<file path="src/rtl/modinv_pkg.sv">
// modinv_pkg: shared FSM state type and latency bound for the binary modular-inverse unit.
package modinv_pkg;
    typedef enum logic [1:0] {IDLE, CHECK, LOOP, DONE} state_e;

    function automatic int unsigned lat_max(input int unsigned w);
        return 4 * w + 4;
    endfunction
endpackage

</file>
<file path="src/rtl/mod_half.sv">
// mod_half: halves x modulo odd m, adding m first when x is odd; W+1-bit sum so it never overflows.
module mod_half #(
    parameter int unsigned W = 32
) (
    input  logic [W-1:0] x_i,
    input  logic [W-1:0] m_i,
    output logic [W-1:0] y_o
);
    logic [W:0] sum;

    assign sum = {1'b0, x_i} + (x_i[0] ? {1'b0, m_i} : '0);
    assign y_o = sum[W:1];
endmodule

</file>
<file path="src/rtl/binary_mod_inverse.sv">
// binary_mod_inverse: sequential a^-1 mod m via the binary extended Euclidean algorithm (odd m).
// Define MODINV_GCD_OUT_EN to add the gcd_out port.
module binary_mod_inverse
    import modinv_pkg::*;
#(
    parameter int unsigned W = 32
) (
    input  logic         clk,
    input  logic         rst,
    input  logic         start,
    input  logic [W-1:0] a,
    input  logic [W-1:0] m,
    output logic         busy,
    output logic         done,
    output logic [W-1:0] inv,
    output logic         invertible,
    output logic         bad_arg
`ifdef MODINV_GCD_OUT_EN
    ,
    output logic [W-1:0] gcd_out
`endif
);
    state_e       state_q, state_d;
    logic [W-1:0] a_q, a_d, m_q, m_d, u_q, u_d, v_q, v_d;
    logic [W-1:0] x1_q, x1_d, x2_q, x2_d, inv_q, inv_d;
    logic         ok_q, ok_d, bad_q, bad_d;
    logic [W-1:0] gcd_q, gcd_d;
    logic [W-1:0] x1_h, x2_h, d12, d21;

    mod_half #(.W(W)) u_half1 (.x_i(x1_q), .m_i(m_q), .y_o(x1_h));
    mod_half #(.W(W)) u_half2 (.x_i(x2_q), .m_i(m_q), .y_o(x2_h));

    // Wrapping W-bit differences; adding m back lands in [0, m) when the raw difference went negative.
    assign d12 = x1_q - x2_q;
    assign d21 = x2_q - x1_q;

    always_comb begin
        state_d = state_q;
        a_d     = a_q;
        m_d     = m_q;
        u_d     = u_q;
        v_d     = v_q;
        x1_d    = x1_q;
        x2_d    = x2_q;
        inv_d   = inv_q;
        ok_d    = ok_q;
        bad_d   = bad_q;
        gcd_d   = gcd_q;
        unique case (state_q)
            IDLE: if (start) begin
                state_d = CHECK;
                a_d     = a;
                m_d     = m;
                inv_d   = '0;
                ok_d    = 1'b0;
                bad_d   = 1'b0;
                gcd_d   = '0;
            end
            CHECK: if (!m_q[0] || m_q == W'(1) || a_q >= m_q) begin
                state_d = DONE;
                bad_d   = 1'b1;
            end else begin
                state_d = LOOP;
                u_d     = a_q;
                v_d     = m_q;
                x1_d    = W'(1);
                x2_d    = '0;
            end
            LOOP: if (u_q == '0) begin
                state_d = DONE;
                ok_d    = v_q == W'(1);
                inv_d   = v_q == W'(1) ? x2_q : '0;
                gcd_d   = v_q;
            end else if (!u_q[0]) begin
                u_d  = u_q >> 1;
                x1_d = x1_h;
            end else if (!v_q[0]) begin
                v_d  = v_q >> 1;
                x2_d = x2_h;
            end else if (u_q >= v_q) begin
                u_d  = u_q - v_q;
                x1_d = x1_q >= x2_q ? d12 : d12 + m_q;
            end else begin
                v_d  = v_q - u_q;
                x2_d = x2_q >= x1_q ? d21 : d21 + m_q;
            end
            DONE: state_d = IDLE;
            default: state_d = IDLE;
        endcase
    end

    always_ff @(posedge clk or posedge rst) begin
        if (rst) begin
            state_q <= IDLE;
            a_q     <= '0;
            m_q     <= '0;
            u_q     <= '0;
            v_q     <= '0;
            x1_q    <= '0;
            x2_q    <= '0;
            inv_q   <= '0;
            ok_q    <= 1'b0;
            bad_q   <= 1'b0;
            gcd_q   <= '0;
        end else begin
            state_q <= state_d;
            a_q     <= a_d;
            m_q     <= m_d;
            u_q     <= u_d;
            v_q     <= v_d;
            x1_q    <= x1_d;
            x2_q    <= x2_d;
            inv_q   <= inv_d;
            ok_q    <= ok_d;
            bad_q   <= bad_d;
            gcd_q   <= gcd_d;
        end
    end

    assign busy       = state_q == CHECK || state_q == LOOP;
    assign done       = state_q == DONE;
    assign inv        = inv_q;
    assign invertible = ok_q;
    assign bad_arg    = bad_q;
`ifdef MODINV_GCD_OUT_EN
    assign gcd_out    = gcd_q;
`else
    logic unused_gcd;
    assign unused_gcd = ^gcd_q;
`endif
endmodule

</file>
<file path="config.mk">
export PLATFORM = asap7
export DESIGN_NAME = binary_mod_inverse
export DESIGN_NICKNAME = d
export VERILOG_FILES = /design/src/rtl/modinv_pkg.sv /design/src/rtl/mod_half.sv /design/src/rtl/binary_mod_inverse.sv
export SDC_FILE = /design/constraint.sdc
export NUM_CORES = 1
export LEC_CHECK = 0
export ABC_AREA = 1
export BUFFER_PORTS_ARGS = -buffer_cell BUFx3_ASAP7_75t_R
export CAP_MARGIN = 20
export CORE_MARGIN = 1.2
export CORE_UTILIZATION = 35
export CORNER = WC
export CTS_CLUSTER_DIAMETER = 8
export DETAILED_ROUTE_END_ITERATION = 6
export PLACE_DENSITY = 0.58
export SETUP_SLACK_MARGIN = 50.0
export SLEW_MARGIN = 20
export SYNTH_ARGS = -nofsm -noshare
export SYNTH_HDL_FRONTEND = slang
export SYNTH_SLANG_ARGS = --single-unit
</file>
<file path="constraint.sdc">
# times in ps, capacitances in fF
create_clock -name clk -period 2910 [get_ports clk]
set_input_delay 0 -clock clk [delete_from_list [all_inputs] [get_ports clk]]
set_output_delay 0 -clock clk [all_outputs]
set_load 1 [all_outputs]
</file>
; After elaboration in Yosys (flattened, before gate mapping)
; Index checks and enable logic that the tools add are counted.
[totals]
ff_bits = 228
inputBits = 67
output_inout_bits = 36
elab_cells = 96
[op_classes]
add_sub_neg = 8
order_cmp = 4
n_eq_ne = 14
mux = 41
n_reduce_logical = 17
[op_table]
columns = operator, count
row1 = two-way mux 32 bit, 27
row2 = case mux 32 bit (2 select lines), 5
row3 = greater-or-equal comparator 32 bit, 4
row4 = subtractor 32 bit, 4
row5 = adder 32 x 33 -> 33 bit, 2
row6 = adder 32 bit, 2
row7 = "== test 32 x 1 -> 1 bit, second input constant", 2
row8 = logical NOT 32 bit, 1
row9 = "inequality test 2 bit, second input constant", 6
row10 = AND reduction 5 bit, 2
row11 = "inequality test 3 bit, second input constant", 3
row12 = AND reduction 3 bit, 3
row13 = case mux 2 bit (4 select lines), 1
row14 = nonzero test 2 bit, 3
row15 = "== test 2 bit, second input constant", 2
row16 = two-way mux 1 bit, 4
row17 = two-way mux 2 bit, 2
row18 = case mux 1 bit (2 select lines), 2
row19 = AND reduction 2 bit, 2
row20 = AND reduction 4 bit, 1
row21 = logical OR 1 bit, 3
row22 = "== test 2 x 1 -> 1 bit, second input constant", 1
row23 = logical NOT 2 bit, 1
row24 = logical NOT 1 bit, 1

; Depth between registers and ports, before layout
; Gate-level depths: netlist of run 1.
[depth]
word_depth = 8
ltp_mapped = 24
mapped_depth_nobuf = 23

; Modules after synthesis
; Synthesis of run 1 repeated with hierarchy kept, for this count alone.
[hier_totals]
hier_cells = 5004
area_unflattened_um2 = 551.955
[by_module_without_submodules]
columns = mod, n_inst, cells_per_inst, area_per_inst_um2, seq_area_each_um2
row1 = binary_mod_inverse, 1, 3860, 434.659, 86.430
row2 = mod_half at u_half1, 1, 591, 60.667, 0.000
row3 = mod_half at u_half2, 1, 553, 56.629, 0.000

; Worst setup path before layout of run 1
; OpenSTA, ideal clock, no wires.
[synth_timing]
path_kind = reg-to-reg
from = reg x1_q[0]
to = reg x2_q[24]
setup_time_ps = 39.1
t_arrival_ps = 958.3
required_ps = 2870.9
slack_ps = 1912.6
path_stages_with_launch = 23
path_buffers = 2
synth_period_minus_slack_ps = 997.4
cell_sequence = DFFASRHQNx1 > BUFx2 > NAND2x2 > INVx1 > FAx1 > XOR2x2 > AO32x1 > BUFx2 > FAx1 > INVx1 > FAx1 > INVx1 > MAJx2 > OAI21x1 > OAI21x1 > NAND3x1 > AOI21x1 > OAI21x1 > OAI21x1 > OR2x2 > NAND2x1 > AOI21x1 > OAI21x1
[synth_between]
elab_chain_len = 8
word_cells_on_any_way = 9
cone_classes = add/sub: 2 / order compare: 1 / mux: 6
[synth_lines]
columns = item, line_no
row1 = "start, declared", binary_mod_inverse.sv:25  ; logic [W-1:0] x1_q, x1_d, x2_q, x2_d, inv_q, inv_d;
row2 = "start signal, assigned", binary_mod_inverse.sv:99  ; x1_q <= '0;
row3 = "start signal, assigned", binary_mod_inverse.sv:111  ; x1_q <= x1_d;
row4 = subtractor 32 bit, binary_mod_inverse.sv:35  ; assign d21 = x2_q - x1_q;
row5 = adder 32 bit, binary_mod_inverse.sv:85  ; x2_d = x2_q >= x1_q ? d21 : d21 + m_q;
row6 = two-way mux 32 bit (*), binary_mod_inverse.sv:85
row7 = two-way mux 32 bit (*), binary_mod_inverse.sv:80  ; end else if (u_q >= v_q) begin
row8 = two-way mux 32 bit (*), binary_mod_inverse.sv:77  ; end else if (!v_q[0]) begin
row9 = two-way mux 32 bit (*), binary_mod_inverse.sv:74  ; end else if (!u_q[0]) begin
row10 = two-way mux 32 bit (*), binary_mod_inverse.sv:69  ; LOOP: if (u_q == '0) begin
row11 = case mux 32 bit (2 select lines) (*), binary_mod_inverse.sv:49  ; unique case (state_q)
row12 = "end signal, assigned", binary_mod_inverse.sv:100  ; x2_q <= '0;
row13 = "end signal, assigned", binary_mod_inverse.sv:112  ; x2_q <= x2_d;
row14 = "end, declared", binary_mod_inverse.sv:25
; Mark *: on every way between the ends. The rest lies on a longest branch, timed or not. The select of a mux whose other input is x is not followed.
; A chain may end at the register's enable or synchronous reset.

; Final worst setup path of run 1
[layout_timing]
from = reg x2_q[0]
to = reg x2_q[24]
[layout_between]
elab_chain_len = 8
word_cells_on_any_way = 11
cone_classes = add/sub: 3 / order compare: 1 / mux: 7
[layout_lines]
columns = item, line_no
row1 = subtractor 32 bit, binary_mod_inverse.sv:35
row2 = adder 32 bit, binary_mod_inverse.sv:85
row3 = two-way mux 32 bit, binary_mod_inverse.sv:85
row4 = two-way mux 32 bit, binary_mod_inverse.sv:80
row5 = two-way mux 32 bit (*), binary_mod_inverse.sv:77
row6 = two-way mux 32 bit (*), binary_mod_inverse.sv:74
row7 = two-way mux 32 bit (*), binary_mod_inverse.sv:69
row8 = case mux 32 bit (2 select lines) (*), binary_mod_inverse.sv:49
; Marks and branches as above.

==> results of run 1 <==
final timing paths:
check                           end  slack (ps)  depth (start not counted)
max in group asynchronous   x1_q[0]        2666                          9
min in group asynchronous   a_q[29]          26                          8
min reg2reg                 bad_arg          85                          1
max                        x2_q[24]        1714                         21
max reg2reg                x2_q[24]        1714                         21
min                         m_q[30]           8                          7
critical path, delay by kind of cell, from the launching register on:
| kind | cells | cell delay [ps] |
|---|---|---|
| DFF | 1 | 143 |
| adders and majority gates | 4 | 316 |
| xor gates and xnor gates | 1 | 70 |
| buffers and inverters | 4 | 194 |
| and+or+nand+nor | 4 | 164 |
| AOI/OAI and AO/OA | 8 | 259 |
area by class of cell:
| type | count | area (sq um) | area share |
|---|---|---|---|
| Multi-Input combinational cell | 3359 | 361 | 0.649 |
| Sequential cell | 228 | 86.4 | 0.155 |
| Timing Repair Buffer | 555 | 43.3 | 0.0779 |
| Inverter | 684 | 30.7 | 0.0553 |
| Tap cell | 346 | 10.1 | 0.0181 |
| Tie cell | 228 | 9.97 | 0.0179 |
| Clock buffer | 33 | 9.74 | 0.0175 |
| Clock inverter | 20 | 4.90 | 0.00881 |
cell families (layout without fill, tap and decap cells):
family	count (synthesis)	after routing
and+or+nand+nor	1533	1533
xor gates and xnor gates	188	188
other	1	228
adders and majority gates	36	36
buffers and inverters	842	1292
DFF	228	228
AOI/OAI and AO/OA	1602	1602
cells in the final DEF, fill, tap and decap left out, types with 29 or more instances in the layout:
master and count:
INVx1 639, NOR2x1 539, AO21x1 491, BUFx2 434
NAND2x1 397, OAI21x1 390, AOI21x1 373, DFFASRHQNx1 228
TIEHIx1 228, AND2x2 216, OA21x2 131, XOR2x2 131
BUFx3 107, AND3x1 98, AOI22x1 69, NAND2x2 68
AO22x1 65, NAND3x1 64, XNOR2x2 56, NOR2x2 53
INVx2 36, OR3x1 29
stage by stage:
stage / hold WS [ps] / area [sq um] / util / instances
after floorplan: 10.6 / 500 / - / 4657
after global placement: 34.1 / 511 / 0.367 / 5000
after detailed placement: 34.5 / 512 / 0.368 / 5004
after CTS: 2.40 / 555 / 0.399 / 5450
after global routing: 0.840 / 556 / 0.399 / 5453
final: 8.37 / 556 / 0.399 / 5453
sequential cells by signal, indices dropped and copies added, names as in the netlist, 2 cells and up:
| signal | count |
|---|---|
| a_q | 32 |
| inv | 32 |
| m_q | 32 |
| state_q | 2 |
| u_q | 32 |
| v_q | 32 |
| x1_q | 32 |
| x2_q | 32 |
per-layer routing:
metal | global-route usage | vias to the layer above | share of wire
M1 | - | 15705 | -
M2 | 0.277 | 23746 | 0.39
M3 | 0.229 | 2680 | 0.47
M4 | 0.0328 | 217 | 0.12
M5 | 0.0175 | 0 | 0.025
M6 | 0 | 0 | 0
M7 | 0 | - | 0
what timing repair did:
item | 4_1_cts | 5_1_grt
setup buffers | 0 | 0
hold buffers | 393 | 0
hold endpoints to repair | 132 | 0
==> impl_metrics.ini, run 1 <==
[min_path]
hold_start = m[30]
hold_class = in2reg

[timing]
rsz0062_at_grt = false
setup_ws_ps = 1714
final-hold-violation-count = 0
period_minus_slack_ps = 1196
worst_pin_slew_ps = 256
fin_crit_sh = 0.411
skew_ps = 26.2
slew_headroom = 0.199
setup_tns_ps = 0
max_freq_ghz = 0.836
setup_viol = 0
maxSlewViolCount = 0

[synthesis]
synth_comb_area_leader = compound AO/OA/AOI/OAI gates
ys.flop_type = DFFASRHQNx1
synth-compound-area-share = 0.359
yosysMostFrequentCell = INVx1
synth_cell_types = 46
synthTopCellsByCount = INVx1 (645), NOR2x1 (539), AO21x1 (491), NAND2x1 (397), OAI21x1 (390)
synth_seq_area_share = 0.176
synth-simple-area-share = 0.304
synth_area_sq_um = 490
yosysTopAreaCellShare = 0.176
synth_warnings = 1
yosys.area_share.adder = 0.0113
synth_xor_area_frac = 0.0615
synthTopCellsByArea = DFFASRHQNx1 (18%), NOR2x1 (9.6%), OAI21x1 (9.3%)
synth_top_area_cell = DFFASRHQNx1
synthCells = 4430
async_reset_ff_frac = 1.00
synth_seq_cells = 228
synth_area_per_cell_sq_um = 0.111

[finish]
antenna_cells = 0
area_growth_syn_to_layout_pct = 13.4
fill_cells = 7046
drive_above_1_share = 0.265
nets = 5164

[cts]
h-tree-depth = 1
cts_sinks = 228
clock_latency_ps = 163
tritoncts = built
cts_root_buf = BUFx8
clockBufferDepth = 3
cts_buffers = 30
clk_pin_slew_ps = 22

[setup_path]
crit_top_cell = OAI21x1
start_kind = register
crit_chain = INVx2 > NAND2x2 > INVx1 > FAx1 > XOR2x2 > AO32x1 > FAx1 > INVx1 > FAx1 > INVx1 > MAJx2 > OAI21x1 > OAI21x1 > NAND3x1 > AOI21x1 > OAI21x1 > OAI21x1 > OR2x2 > NAND2x1 > AOI21x1 > OAI21x1
arrival_ps = 1312
crit_slowest_cell = FAx1
critical_path_class = reg2reg
crit_start = x2_q[0]
worstPathRequired_ps = 3026
end_kind = register
r2r-start = x2_q[0]
critical_path.max_stage_delay_ps = 170
cp_max_fo = 15

[status]
status = complete, no violations

[routing]
vias = 42348
avgViaCountPerCell = 7.77
wire_per_inst_um = 2.85
drt_iter0_drc = 763
ant_nets = 0
wl_m2_um = 6000
drt_wl_total_um = 15500
wl_m3_um = 7340
route.detailed.drc = 0
dr.pass1.iters = 7
wl_m4_um = 1810

[global_routing]
grt_overflow_total = 0
grt_usage = 0.114
grt_pass1_wl_um = 22300
grt_pass1_vias = 36855
grt_max_degree = 68

[place]
post-place-ws_ps = 1717
port_buffers = 102
gp_congestion = 0.649
hpwl_um = 12600

[die]
dieHeight_um = 39.8
io-pin-count = 103
die_w_um = 39.8
dieArea_sq_um = 1590
initial_utilization = 0.352
rows = 138
coreArea_sq_um = 1390

[flow_run]
cap_violations = 0
Power of run 1 is not shown: default switching activity piles up to over one toggle a cycle in this logic, so the estimate is an artifact.
==> run 2: changes to the inputs <==
Clock period 2910 ps to 1120 ps, I/O delays scaled along.
==> run 2 against run 1 <==
Net effect: worst hold slack worse by 3.1 ps; clock skew is 6.1 ps lower; first-iteration DRC count is 2.9% higher; utilization is 0.079 points higher; cell count is 0.24% higher; routed wire length is 0.95% higher; global-route usage is 0.11 points higher; critical endpoint is now x1_q[24]; largest cell class unchanged; highest routed layer is now M6.
==> impl_metrics.ini, run 2 (synthesis gave the netlist of run 1 again) <==
[setup_path]
crit_slowest_cell = DFFASRHQNx1
cp_max_fo = 56
critical_path.max_stage_delay_ps = 98
worstRegToRegCells = 21
critical_path_class = reg2reg
crit_top_cell = OAI21x1
end_kind = register
crit_chain = INVx2 > BUFx4f > NOR2x2 > INVx1 > NAND2x1 > AND2x2 > FAx1 > INVx1 > FAx1 > FAx1 > MAJx2 > OAI21x1 > OAI21x1 > NAND2x2 > AOI211x1 > OAI21x1 > NAND2x1 > AND2x2 > OAI21x1 > AOI21x1 > OAI21x1
start_kind = register
arrival_ps = 1141
worstPathRequired_ps = 1230

[cts]
clock_latency_ps = 161
cts_root_buf = BUFx8
clk_pin_slew_ps = 22
tritoncts = built
h-tree-depth = 1
cts_buffers = 31
cts_sinks = 228
clockBufferDepth = 3

[routing]
avgViaCountPerCell = 7.77
wire_per_inst_um = 2.87
vias = 42450
ant_nets = 0
route.detailed.drc = 0
dr.pass1.iters = 5
drt_iter0_drc = 785
drt_wl_total_um = 15700

[finish]
antenna_cells = 0
mostFrequentLayoutCells = INVx1 (639), NOR2x1 (538), AO21x1 (491)
nets = 5174
final_common_cell = INVx1
drive_above_1_share = 0.267
fill_cells = 7279
register_area_sq_um = 86.4
area_growth_syn_to_layout_pct = 13.6
multi_input_area_sq_um = 361

[die]
dieArea_sq_um = 1590
io-pin-count = 103
die_w_um = 39.8
coreArea_sq_um = 1390
initial_utilization = 0.352
dieHeight_um = 39.8
rows = 138

[place]
port_buffers = 102
hpwl_um = 12800
gp_congestion = 0.645

[timing]
skew_ps = 20.1
max_freq_ghz = 0.970
worst_pin_slew_ps = 243
slew_headroom = 0.242
setup_tns_ps = 0
setup_viol = 0
maxSlewViolCount = 0
final-hold-violation-count = 0
rsz0062_at_grt = false
fin_crit_sh = 0.920
period_minus_slack_ps = 1031

[min_path]
hold_class = in2async

[global_routing]
grt_max_degree = 71
grt_pass1_vias = 37215
grt_overflow_total = 0
grt_usage = 0.116
grt_pass1_wl_um = 22400

[status]
status = complete, no violations

[flow_run]
cap_violations = 0
[run 2: cell count changes in the layout (fill, tap and decap cells not counted), sizes merged]
cell	delta
INV	+4
BUF	+9
[run 2: critical path, delay by kind of cell (launching register included)]
family	cells	cell delay (ps)
flip-flops	1	98
AND/OR/NAND/NOR	6	242
AO/OA/AOI/OAI	7	242
buffers and inverters	4	166
adder cells (fa/ha/maj)	4	225
[run 2: path summary, 6_finish.rpt]
kind                          from  slack [ps]       end
max                        x2_q[0]          89  x1_q[24]
min                            rst           5    m_q[6]
max reg2reg                x2_q[0]          89  x1_q[24]
min reg2reg                bad_arg          85   bad_arg
max in group asynchronous      rst        1014   u_q[26]
min in group clk             m[15]          12   m_q[15]
[run 2: area by class of cell]
| type | count | area share |
|---|---|---|
| Multi-Input combinational cell | 3359 | 0.648 |
| Clock buffer | 33 | 0.0178 |
| Inverter | 684 | 0.0552 |
| Tie cell | 228 | 0.0179 |
| Timing Repair Buffer | 564 | 0.0779 |
| Tap cell | 346 | 0.0181 |
| Sequential cell | 228 | 0.155 |
| Clock inverter | 24 | 0.0102 |
[run 2: metrics by stage]
| stage | hold WS, ps | cell area [sq um] | worst slack [ps] | std cells | utilization |
|---|---|---|---|---|---|
| after global routing | 1.07 | 557 | 51.2 | 5466 | 0.400 |
| after global placement | 34.0 | 513 | 53.7 | 5016 | 0.368 |
| after detailed placement | 34.4 | 513 | 49.8 | 5016 | 0.368 |
| after CTS | 1.93 | 557 | 51.0 | 5465 | 0.400 |
| final | 5.23 | 557 | 89.1 | 5466 | 0.400 |
| after floorplan | 10.6 | 500 | 123 | 4657 | - |
[run 2: timing repair]
item / 4_1_cts / 5_1_grt
pin swaps: 0 / 1
setup buffers: 0 / 1
endpoints found under the hold margin: 183 / 0
endpoints found under the setup margin: 2 / 8
cloned: 0 / 0
hold buffers: 392 / 0
[run 2: routing by layer]
layer / routed length (um) / part of all wire / up-vias / global-route usage
M2: 6130 / 0.39 / 23848 / 0.284
M4: 1690 / 0.11 / 228 / 0.0260
M1: - / - / 15728 / -
M5: 354 / 0.023 / 4 / 0.0157
M7: 0 / 0 / - / 0
M6: 3 / 0.00019 / 0 / 0
M3: 7500 / 0.48 / 2642 / 0.234
Power of run 2 is left out for the same reason.
==> run 3: changes to the inputs <==
Settings changed: RECOVER_POWER from default to 25.
==> run 3 against run 2 <==
Net effect: the run now ends with slew limit unresolved; cell area hardly changed; count of clock-buffer cells in the layout stayed put; non-clock buffer count stayed put; flip-flop and latch count stayed put; critical path depth stayed put; worst hold slack better by 6.6 ps; fmax is 0.17% higher.
==> impl_metrics.ini, run 3 (synthesis gave the netlist of run 1 again) <==
[cts]
clock_latency_ps = 160
cts_root_buf = BUFx8
tritoncts = built
h-tree-depth = 1
cts_buffers = 31
clockBufferDepth = 3
cts_sinks = 228
clk_pin_slew_ps = 22

[place]
port_buffers = 102
gp_congestion = 0.645
placedCellCount = 5016
hpwl_um = 12800

[die]
io-pin-count = 103
dieHeight_um = 39.8
coreArea_sq_um = 1390
initial_utilization = 0.352
rows = 138
die_w_um = 39.8
dieArea_sq_um = 1590

[global_routing]
grt_overflow_total = 0
grt_pass1_vias = 37215
grt_max_degree = 71
grt_pass1_wl_um = 22400
grt_usage = 0.116

[setup_path]
crit_top_cell = OAI21x1
worstPathRequired_ps = 1230
critical_path.max_stage_delay_ps = 98
cp_max_fo = 56
crit_start = x2_q[0]
arrival_ps = 1139
worst-path-buf-inv = 4
worst_path_dominant_cell_family = simple AND/OR/NAND/NOR gates
r2r-start = x2_q[0]
crit_chain = INVx2 > BUFx4f > NOR2x2 > INVx1 > NAND2x1 > AND2x2 > FAx1 > INVx1 > FAx1 > FAx1 > MAJx2 > OAI21x1 > OAI21x1 > NAND2x2 > AOI211x1 > OAI21x1 > NAND2x1 > AND2x2 > OAI21x1 > AOI21x1 > OAI21x1
crit_slowest_cell = DFFASRHQNx1
end_kind = register
start_kind = register
critical_path_class = reg2reg

[timing]
maxSlewViolCount = 168
slew_headroom = -0.559
skew_ps = 20.3
period_minus_slack_ps = 1029
setup_viol = 0
fin_crit_sh = 0.919
max_freq_ghz = 0.972
setup_tns_ps = 0
worst_pin_slew_ps = 499
hold_ws_ps = 11.8
rsz0062_at_grt = false
final-hold-violation-count = 0

[routing]
drt_wl_total_um = 15700
wire_per_inst_um = 2.87
ant_nets = 0
wl_m2_um = 6120
dr.pass1.iters = 5
wl_m4_um = 1710
wl_m3_um = 7500
drt_iter0_drc = 772
vias = 42342
avgViaCountPerCell = 7.75
route.detailed.drc = 0

[finish]
fill_cells = 7282
drive_above_1_share = 0.267
area_growth_syn_to_layout_pct = 13.6
nets = 5174
final_cells = 5466
mostFrequentLayoutCells = INVx1 (640), NOR2x1 (538), AO21x1 (491)
antenna_cells = 0
final_common_cell = INVx1

[min_path]
hold_start = m[15]
hold_class = in2reg

[status]
status = finished, violations left
violations = slew limit

[flow_run]
cap_violations = 0
==> run 3: changes by cell type in the layout (fill, tap and decap cells not counted) <==
cell and delta:
BUFx6f -1, BUFx5 -1, BUFx3 -2, BUFx8 -1, BUFx2 +5, INVx1 +1, INVx6 -1
==> run 3: what timing repair did <==
action / 4_1_cts / 5_1_grt
pin swaps: 0 / 1
endpoints found under the hold margin: 183 / 0
setup endpoints to repair: 2 / 8
hold buffers: 392 / 0
setup buffers: 0 / 1
==> run 3: stage by stage <==
stage	util	instance area (sq um)	setup WS, ps
3_5_place_dp	0.368	513	49.8
5_1_grt	0.400	557	51.2
2_1_floorplan	-	500	123
3_3_place_gp	0.368	513	53.7
4_1_cts	0.400	557	51.0
6_report	0.400	557	90.9
==> run 3: layout make-up <==
cell class / count / area (sq um) / share of cell area
Multi-Input combinational cell: 3359 / 361 / 0.648
Sequential cell: 228 / 86.4 / 0.155
Timing Repair Buffer: 564 / 43.1 / 0.0775
Inverter: 684 / 30.7 / 0.0551
Tap cell: 346 / 10.1 / 0.0181
Tie cell: 228 / 9.97 / 0.0179
Clock buffer: 33 / 9.91 / 0.0178
Clock inverter: 24 / 5.70 / 0.0102
==> run 3: worst register-to-register path: stages (launching register included) <==
cell,delay (ps)
DFFASRHQNx1,98
INVx2,28
BUFx4f,76
NOR2x2,58
INVx1,33
NAND2x1,39
AND2x2,51
FAx1,36
INVx1,29
FAx1,67
FAx1,66
MAJx2,57
OAI21x1,27
OAI21x1,42
NAND2x2,40
AOI211x1,74
OAI21x1,38
NAND2x1,24
AND2x2,35
OAI21x1,20
AOI21x1,19
OAI21x1,25
==> run 3: per-layer routing <==
metal	up-vias	track usage	part of all wire
M7	-	0	0
M6	0	0	0
M5	0	0.0157	0.022
M4	206	0.0260	0.11
M3	2587	0.234	0.48
M2	23821	0.284	0.39
M1	15728	-	-
==> run 3: worst paths after layout <==
check,to,slack (ps),cells past startpoint
setup reg to reg,x1_q[24],91,21
hold reg to reg,bad_arg,85,1
setup / recovery,x1_q[24],91,21
max in group asynchronous,x1_q[17],802,7
min in group asynchronous,a_q[23],117,7
hold / removal,m_q[15],12,7
Power of run 3 is left out for the same reason.
